<file path="config.mk">
export PLATFORM = asap7
export DESIGN_NAME = writeback_stage
export DESIGN_NICKNAME = d
export VERILOG_FILES = /design/src/rtl/mips_wb_pkg.sv /design/src/rtl/load_formatter.sv /design/src/rtl/writeback_stage.sv
export SDC_FILE = /design/constraint.sdc
export NUM_CORES = 1
export LEC_CHECK = 0
export ABC_AREA = 1
export BUFFER_PORTS_ARGS = -buffer_cell BUFx3_ASAP7_75t_R
export CORE_MARGIN = 0.5
export CORE_UTILIZATION = 40
export CORNER = TC
export CTS_CLUSTER_SIZE = 24
export DETAILED_ROUTE_END_ITERATION = 6
export PLACE_DENSITY_LB_ADDON = 0.15
export SETUP_SLACK_MARGIN = 5.0
export SYNTH_ARGS = -nofsm -noshare
export SYNTH_HDL_FRONTEND = slang
export SYNTH_HIERARCHICAL = 1
export SYNTH_MINIMUM_KEEP_SIZE = 0
export SYNTH_SLANG_ARGS = --single-unit
</file>
<file path="constraint.sdc">
# times in ps, capacitances in fF
create_clock -name clk -period 310 [get_ports clk]
set_input_delay 0 -clock clk [delete_from_list [all_inputs] [get_ports clk]]
set_output_delay 0 -clock clk [all_outputs]
set_load 2 [all_outputs]
</file>
<file path="src/rtl/mips_wb_pkg.sv">
// Shared types and constants for the MEM/WB writeback stage.
package mips_wb_pkg;

   localparam int WB_DATA_W = 32;
   localparam int WB_REG_AW = 5;

   localparam logic [1:0] LD_BYTE = 2'b00;
   localparam logic [1:0] LD_HALF = 2'b01;
   localparam logic [1:0] LD_WORD = 2'b10;

   typedef enum logic [1:0] {
      IDLE     = 2'b00,
      COMMIT   = 2'b01,
      WAIT_MEM = 2'b10,
      DRAIN    = 2'b11
   } wb_state_t;

   // Load attributes held while the data-memory read is outstanding.
   typedef struct packed {
      logic [1:0] size;
      logic [1:0] off;
      logic       uns;
   } ld_fmt_t;

endpackage

</file>
<file path="src/rtl/load_formatter.sv">
// Combinational sub-word load lane select and sign/zero extension.
// Compiled only when WB_SUBWORD_EN is defined.
`ifdef WB_SUBWORD_EN
module load_formatter
   import mips_wb_pkg::*;
#(
   parameter int DATA_W = WB_DATA_W
) (
   input  logic [DATA_W-1:0] rdata_i,
   input  logic [1:0]        off_i,
   input  logic [1:0]        size_i,
   input  logic              unsigned_i,
   output logic [DATA_W-1:0] data_o
);

   logic [7:0]  byte_lane;
   logic [15:0] half_lane;

   assign byte_lane = rdata_i[{off_i, 3'b000} +: 8];
   assign half_lane = rdata_i[{off_i[1], 4'b0000} +: 16];

   always_comb begin
      // NOTE: assigning a default before the case keeps every path driven, so no latch is inferred.
      data_o = rdata_i;
      case (size_i)
         LD_BYTE: data_o = {{(DATA_W-8){byte_lane[7] & ~unsigned_i}}, byte_lane};
         LD_HALF: data_o = {{(DATA_W-16){half_lane[15] & ~unsigned_i}}, half_lane};
         default: data_o = rdata_i;
      endcase
   end

endmodule
`endif

</file>
<file path="src/rtl/writeback_stage.sv">
// MEM/WB stage driving the register-bank write port from the ALU result or returned load data.
// Define WB_SUBWORD_EN to format byte/half loads; otherwise loads write mem_rdata unchanged.
module writeback_stage
   import mips_wb_pkg::*;
#(
   parameter int DATA_W = WB_DATA_W,
   parameter int REG_AW = WB_REG_AW
) (
   input  logic              clk,
   input  logic              rst,
   input  logic              in_valid,
   output logic              in_ready,
   input  logic              in_regwrite,
   input  logic              in_memtoreg,
   input  logic [REG_AW-1:0] in_waddr,
   input  logic [DATA_W-1:0] in_alu_result,
   input  logic [1:0]        in_ld_size,
   input  logic              in_ld_unsigned,
   input  logic              mem_rvalid,
   input  logic [DATA_W-1:0] mem_rdata,
   input  logic              flush,
   output logic [DATA_W-1:0] wrData,
   output logic [REG_AW-1:0] wAddr,
   output logic              regWriteFlag,
   output logic              busy,
   output logic              err_unexp
);

   wb_state_t         state_q, state_d;
   logic [DATA_W-1:0] wdata_q, wdata_d;
   logic [REG_AW-1:0] waddr_q, waddr_d;
   logic              wen_q, wen_d;
   logic              err_q, err_d;
   logic [REG_AW-1:0] ld_waddr_q, ld_waddr_d;
   logic              ld_we_q, ld_we_d;
   logic [DATA_W-1:0] ld_data;
   logic              can_accept, accept;

`ifdef WB_SUBWORD_EN
   ld_fmt_t ld_fmt_q, ld_fmt_d;

   load_formatter #(.DATA_W(DATA_W)) u_load_formatter (
      .rdata_i    (mem_rdata),
      .off_i      (ld_fmt_q.off),
      .size_i     (ld_fmt_q.size),
      .unsigned_i (ld_fmt_q.uns),
      .data_o     (ld_data)
   );
`else
   logic unused_ld_cfg;

   assign ld_data       = mem_rdata;
   assign unused_ld_cfg = ^{in_ld_size, in_ld_unsigned};
`endif

   assign can_accept   = (state_q == IDLE) || (state_q == COMMIT);
   assign in_ready     = !rst && can_accept;
   assign accept       = in_valid && in_ready && !flush;
   assign wrData       = wdata_q;
   assign wAddr        = waddr_q;
   assign regWriteFlag = wen_q;
   assign busy         = (state_q != IDLE);
   assign err_unexp    = err_q;

   always_comb begin
      state_d    = state_q;
      wdata_d    = wdata_q;
      waddr_d    = waddr_q;
      wen_d      = 1'b0;
      err_d      = err_q;
      ld_waddr_d = ld_waddr_q;
      ld_we_d    = ld_we_q;
`ifdef WB_SUBWORD_EN
      ld_fmt_d   = ld_fmt_q;
`endif

      if (mem_rvalid && can_accept) err_d = 1'b1;

      case (state_q)
         IDLE, COMMIT: begin
            state_d = IDLE;
            if (accept && in_memtoreg) begin
               state_d    = WAIT_MEM;
               ld_waddr_d = in_waddr;
               ld_we_d    = in_regwrite;
`ifdef WB_SUBWORD_EN
               ld_fmt_d   = '{size: in_ld_size, off: in_alu_result[1:0], uns: in_ld_unsigned};
`endif
            end else if (accept) begin
               state_d = COMMIT;
               wdata_d = in_alu_result;
               waddr_d = in_waddr;
               wen_d   = in_regwrite && (in_waddr != '0);
            end
         end
         WAIT_MEM: begin
            // A flushed load still owes a response; DRAIN swallows it unless it lands now.
            if (flush) begin
               state_d = mem_rvalid ? IDLE : DRAIN;
            end else if (mem_rvalid) begin
               state_d = COMMIT;
               wdata_d = ld_data;
               waddr_d = ld_waddr_q;
               wen_d   = ld_we_q && (ld_waddr_q != '0);
            end
         end
         DRAIN: begin
            if (mem_rvalid) state_d = IDLE;
         end
         default: state_d = IDLE;
      endcase
   end

   always_ff @(posedge clk or posedge rst) begin
      if (rst) begin
         // NOTE: sequential state uses non-blocking assignments so every register samples pre-edge values.
         state_q    <= IDLE;
         wdata_q    <= '0;
         waddr_q    <= '0;
         wen_q      <= 1'b0;
         err_q      <= 1'b0;
         ld_waddr_q <= '0;
         ld_we_q    <= 1'b0;
`ifdef WB_SUBWORD_EN
         ld_fmt_q   <= '0;
`endif
      end else begin
         state_q    <= state_d;
         wdata_q    <= wdata_d;
         waddr_q    <= waddr_d;
         wen_q      <= wen_d;
         err_q      <= err_d;
         ld_waddr_q <= ld_waddr_d;
         ld_we_q    <= ld_we_d;
`ifdef WB_SUBWORD_EN
         ld_fmt_q   <= ld_fmt_d;
`endif
      end
   end

endmodule

</file>
==> flow_metrics.tcl, run 1 <==
set metrics [dict create \
    yosysSeqAreaShare_pct 33.59 \
    cp-end-kind "flip-flop" \
    cp_max_fo 38 \
    vias_per_cell 5.519 \
    synth.most_common_cell "INVx1" \
    hp-class "in -> reg" \
    worstSetupPathType "reg -> reg" \
    synth_cell_type_count 22 \
    yosysWarnings 32 \
    avgSynthCellArea_sq_um 0.1389 \
    io_buffers 116 \
    wl_microns 994 \
    clk_pin_slew_ps 26 \
    critPathArrivalTime_ps 327 \
    rsz0062_at_grt "no" \
    synthFlopType "DFFASRHQNx1" \
    hold_viol_final 0 \
    async_flop_share_pct 100.0 \
    antennaDiodeCount 0 \
    vdd_ir_drop_max_mv 3.217 \
    final_util_pct 57.39 \
    grt_pass1_vias 4082 \
    tns_ps 0 \
    p_leak_uw 0.05379 \
    grt_max_degree 48 \
    track_usage_pct 8.382 \
    min_period_ps 285.8 \
    fillers 713 \
    place.gp.congestion 0.5011 \
    yosysTopAreaCellShare_pct 33.59 \
    syn_area_sq_um 53.04 \
    synth-seq-cells 47 \
    worst_pin_slew_ps 150.5 \
    cts_buffers 5 \
    htree_num_levels 2 \
    row_count 42 \
    fin_skew_ps 3.569 \
    wl_per_cell_microns 1.362 \
    io_pins 120 \
    period_share_pct 92.20 \
    synth_area_leaders "DFFASRHQNx1 34%, OAI21x1 17%, NAND2x1 8.4%" \
    drtAntennaViolNets 0 \
    cts_buffer_depth 2 \
    core_sq_um 129.8 \
    dieArea_sq_um 156.6 \
    cts_root_buffer "BUFx4" \
    grt_first_pass_wirelength_mm 1.686 \
    max_slew_margin_pct 52.97 \
    synth_largest_area_cell "DFFASRHQNx1" \
    drv_slew 0 \
    start_kind "flip-flop" \
    cts_sinks 47 \
    die_x_microns 12.52 \
    syn_to_final_growth_pct 40.46 \
    die_height_microns 12.52 \
    start_util_pct 40.86 \
    cellPowerDensity_nw_per_um2 9456 \
    fmax_ghz 3.499 \
    dr_total_vias 4029 \
    post-dp-hpwl_microns 681.9 \
    clk_latency_ps 58 \
    drive_gt1_share_pct 44.43 \
    nets 724 \
    fin_area_sq_um 74.50 \
    crit_required_ps 351 \
    status "finished clean" \
    global_route.overflow_total 0 \
    place_area_sq_um 65.52 \
    drcViolationCount 0 \
    drtIter0Drc 52 \
    cts_tree "built" \
    max_cap_viol_count 0 \
    synth_top_cells_by_count "79 x INVx1, 78 x OAI21x1, 51 x NAND2x1" \
    setup_violations 0 \
    postSynthCellCount 382 \
    worst_hold_slack_ps 1.639 \
    dr.pass1.iters 3 \
]
-- cells by family after synthesis --
kind of cell / count (synthesis) / share of synthesized area (%)
AO/OA/AOI/OAI: 90 / 19.24
buffers and inverters: 107 / 13.44
flip-flops: 47 / 33.59
other: 1 / 0.08246
AND/OR/NAND/NOR: 137 / 33.64
-- critical path, cell delays in order (launching register included) --
cell and delay, ps:
DFFASRHQNx1 83, NAND2x1 34, BUFx6f 38, NAND2x1 22, OAI21x1 11, BUFx2 24, NAND3x1 15, NAND2x2 14
-- flip-flops by register name, indices dropped and copies added (netlist names) --
name and count:
regWriteFlag 1, err_unexp 1, wAddr 5, state_q 2, wrData 32, ld_waddr_q 5, ld_we_q 1
-- final cells by class --
type                    instances  area [sq um]  area share [%]
multi-input cells             227         28.05           37.65
repair buffers                236         19.60           26.30
flip-flops and latches         47         17.82           23.91
inverters                      81         3.601           4.834
well taps                      84         2.449           3.288
tie cells                      47         2.056           2.759
clock buffers                   8        0.9331           1.252
-- layout by cell type, fill, tap and decap left out, drive strengths merged --
cell type,n
NAND2,81
NOR2,15
NAND3,37
OR4,1
TIEHI,47
AO21,10
OAI21,78
AOI21,2
AND4,2
INV,81
OR3,1
BUF,244
DFFASRHQN,47
-- per-layer routing --
metal,vias to the layer above,GRT usage (%),wire length [microns]
M4,76,2.374,77
M7,-,0,0
M5,0,2.167,42
M2,2096,17.90,357
M1,1641,-,-
M3,216,18.20,516
M6,0,0,0
-- power by group --
group,internal (uW),total [uW],switching [uW]
clock network,54.0,111,57.1
registers,214,232,18.3
logic,169,361,192
-- final timing paths --
kind,startpoint,cells after the start,slack (ps),to
min in group asynchronous,rst,4,4,regWriteFlag
setup / recovery,state_q[0],7,24,wrData[0]
max in group asynchronous,rst,4,265,wrData[27]
setup reg to reg,state_q[0],7,24,wrData[0]
hold / removal,in_alu_result[13],6,2,wrData[13]
hold reg to reg,wrData[18],3,65,wrData[18]
-- stage by stage --
stage	power, uW	instances	setup slack (ps)
2_1_floorplan	472.9	428	57.77
3_3_place_gp	566.6	612	29.94
3_5_place_dp	569.1	612	28.56
4_1_cts	710.0	728	11.99
5_1_grt	733.3	730	20.41
6_report	704.5	730	24.17
-- repair_timing --
item,4_1_cts,5_1_grt
endpoints found under the hold margin,93,0
setup endpoints to repair,0,16
setup buffers,0,2
hold buffers,108,0
gates resized for setup,0,0
Power figures use the tool's default switching activity.
==> run 2, diff against run 1 <==
Settings changed: MAX_ROUTING_LAYER from default to M5.
==> run 2 against run 1 <==
Non-clock buffer count shrank 8. Clock skew is essentially flat. Clock power shrank 22%. First-iteration DRC count grew 42%. Sequential power is essentially flat. Combinational power is essentially flat. Sequential share of layout area grew 0.30 points. Via count shrank 2.6%. Flip-flop and latch count is the same. Power shrank 3.6%.
==> flow_metrics.tcl, run 2 (synthesis gave the netlist of run 1 again) <==
set metrics [dict create \
    row_count 42 \
    place_ws_ps 26.32 \
    min_period_ps 280.9 \
    wl_m3_microns 522 \
    p_leak_uw 0.05265 \
    fin_skew_ps 3.523 \
    grt_max_degree 48 \
    drive_gt1_share_pct 43.55 \
    htree_num_levels 2 \
    grt_use_m2_pct 18.13 \
    drtIter0Drc 74 \
    layout_common_cells "121 x BUFx3, 101 x BUFx2, 79 x INVx1" \
    max_cap_viol_count 0 \
    core_sq_um 129.8 \
    use_m4_pct 2.165 \
    place.gp.congestion 0.5142 \
    grt_first_pass_wirelength_mm 1.684 \
    io_buffers 116 \
    cts_tree "built" \
    io_pins 120 \
    wl_mm 1.001 \
    cts_repair_resize_count 0 \
    setup_slack_ps 29.09 \
    vias_per_cell 5.450 \
    final_common_cell "BUFx3" \
    fmax_ghz 3.560 \
    drcViolationCount 0 \
    syn_to_final_growth_pct 38.70 \
    hold_viol_final 0 \
    max_stage_delay_ps 82 \
    m2_length_microns 362 \
    worst_pin_slew_ps 164.3 \
    vdd_ir_drop_max_mv 3.068 \
    start_util_pct 40.86 \
    cts_buffers 5 \
    cp_max_fo 38 \
    die_x_microns 12.52 \
    drtAntennaViolNets 0 \
    global_route.overflow_total 0 \
    critPathArrivalTime_ps 321 \
    dieArea_sq_um 156.6 \
    worstSetupPathType "reg -> reg" \
    largest_register_ff_count 32 \
    crit_required_ps 350 \
    cp-end-kind "flip-flop" \
    clk_latency_ps 57 \
    status "finished clean" \
    tns_ps 0 \
    nets 716 \
    fillers 732 \
    die_height_microns 12.52 \
    dr_total_vias 3924 \
    wl_per_cell_microns 1.390 \
    grt_busiest_layer "M2" \
    crit_chain "NAND2x1 -> BUFx6f -> NAND2x1 -> OAI21x1 -> BUFx2 -> NAND3x1 -> NAND2x2" \
    start_kind "flip-flop" \
    use_m3_pct 18.12 \
    cts_sinks 47 \
    clk_pin_slew_ps 26 \
    cp_common_cell "NAND2x1" \
    cts_buffer_depth 2 \
    cellPowerDensity_nw_per_um2 9228 \
    post-dp-hpwl_microns 683.3 \
    antennaDiodeCount 0 \
    drv_slew 0 \
    rsz0062_at_grt "no" \
    m4_length_microns 69 \
    max_slew_margin_pct 48.65 \
    period_share_pct 90.62 \
    multi_input_area_sq_um 28.05 \
    register_area_sq_um 17.82 \
    track_usage_pct 10.99 \
    grt_pass1_vias 3949 \
    crit_slowest_cell "DFFASRHQNx1" \
    hp-class "in -> async" \
    dr.pass1.iters 3 \
    setup_violations 0 \
    cts_root_buffer "BUFx4" \
]
run 2: cell types whose count changed in the layout (fill, tap and decap cells not counted), sizes merged:
cell  previous run  this run
BUF            244       234
run 2: final timing paths:
path                                         from            to  slack [ps]  depth (start not counted)
min in group clk                in_alu_result[17]    wrData[17]           2                          6
worst max-delay path                   state_q[0]     wrData[0]          29                          7
worst min register to register         wrData[18]    wrData[18]          66                          3
worst max register to register         state_q[0]     wrData[0]          29                          7
max in group asynchronous                     rst    wrData[11]         261                          4
worst min-delay path                          rst  regWriteFlag           1                          4
run 2: worst max-delay path: cells and delay by family (launching register included):
| family | cells | cell delay [ps] |
|---|---|---|
| and+or+nand+nor | 4 | 84 |
| DFF | 1 | 82 |
| buffers and inverters | 2 | 65 |
| AOI/OAI and AO/OA | 1 | 12 |
run 2: layer usage:
| metal | share of wire, % | up-vias |
|---|---|---|
| M7 | 0 | - |
| M1 | - | 1623 |
| M2 | 36 | 2029 |
| M3 | 52 | 199 |
| M6 | 0 | 0 |
| M4 | 6.9 | 73 |
| M5 | 4.7 | 0 |
run 2: report_power, final:
group	switching (uW)	total (uW)	internal, uW	leakage [uW]
Sequential	18.3	232	214	0.00792
Combinational	192	360	168	0.0441
Clock	54.2	86.9	32.7	0.000665
Total	264	679	414	0.0526
run 2: cell type report:
cell class | count | share of cell area, %
sequential | 47 | 24.22
tap | 84 | 3.329
multi-input combinational | 227 | 38.13
clock buffer | 6 | 0.7927
timing repair buffer | 228 | 25.84
inverter | 81 | 4.895
tie | 47 | 2.794
run 2: what timing repair did:
item | 4_1_cts | 5_1_grt
endpoints found under the setup margin | 0 | 7
hold buffers | 100 | 0
endpoints found under the hold margin | 93 | 0
setup buffers | 0 | 2
run 2: metrics by stage:
step                power (uW)  utilization (%)  hold slack, ps  area [sq um]  std cells
floorplan                472.9                -           7.176         55.05        428
CTS                      684.1            56.54          0.4124         73.40        718
detailed placement       568.8            50.47           25.02         65.52        612
global route             708.2            56.67           1.317         73.57        720
finish                   678.9            56.67           1.228         73.57        720
global placement         566.6            50.47           24.82         65.52        612
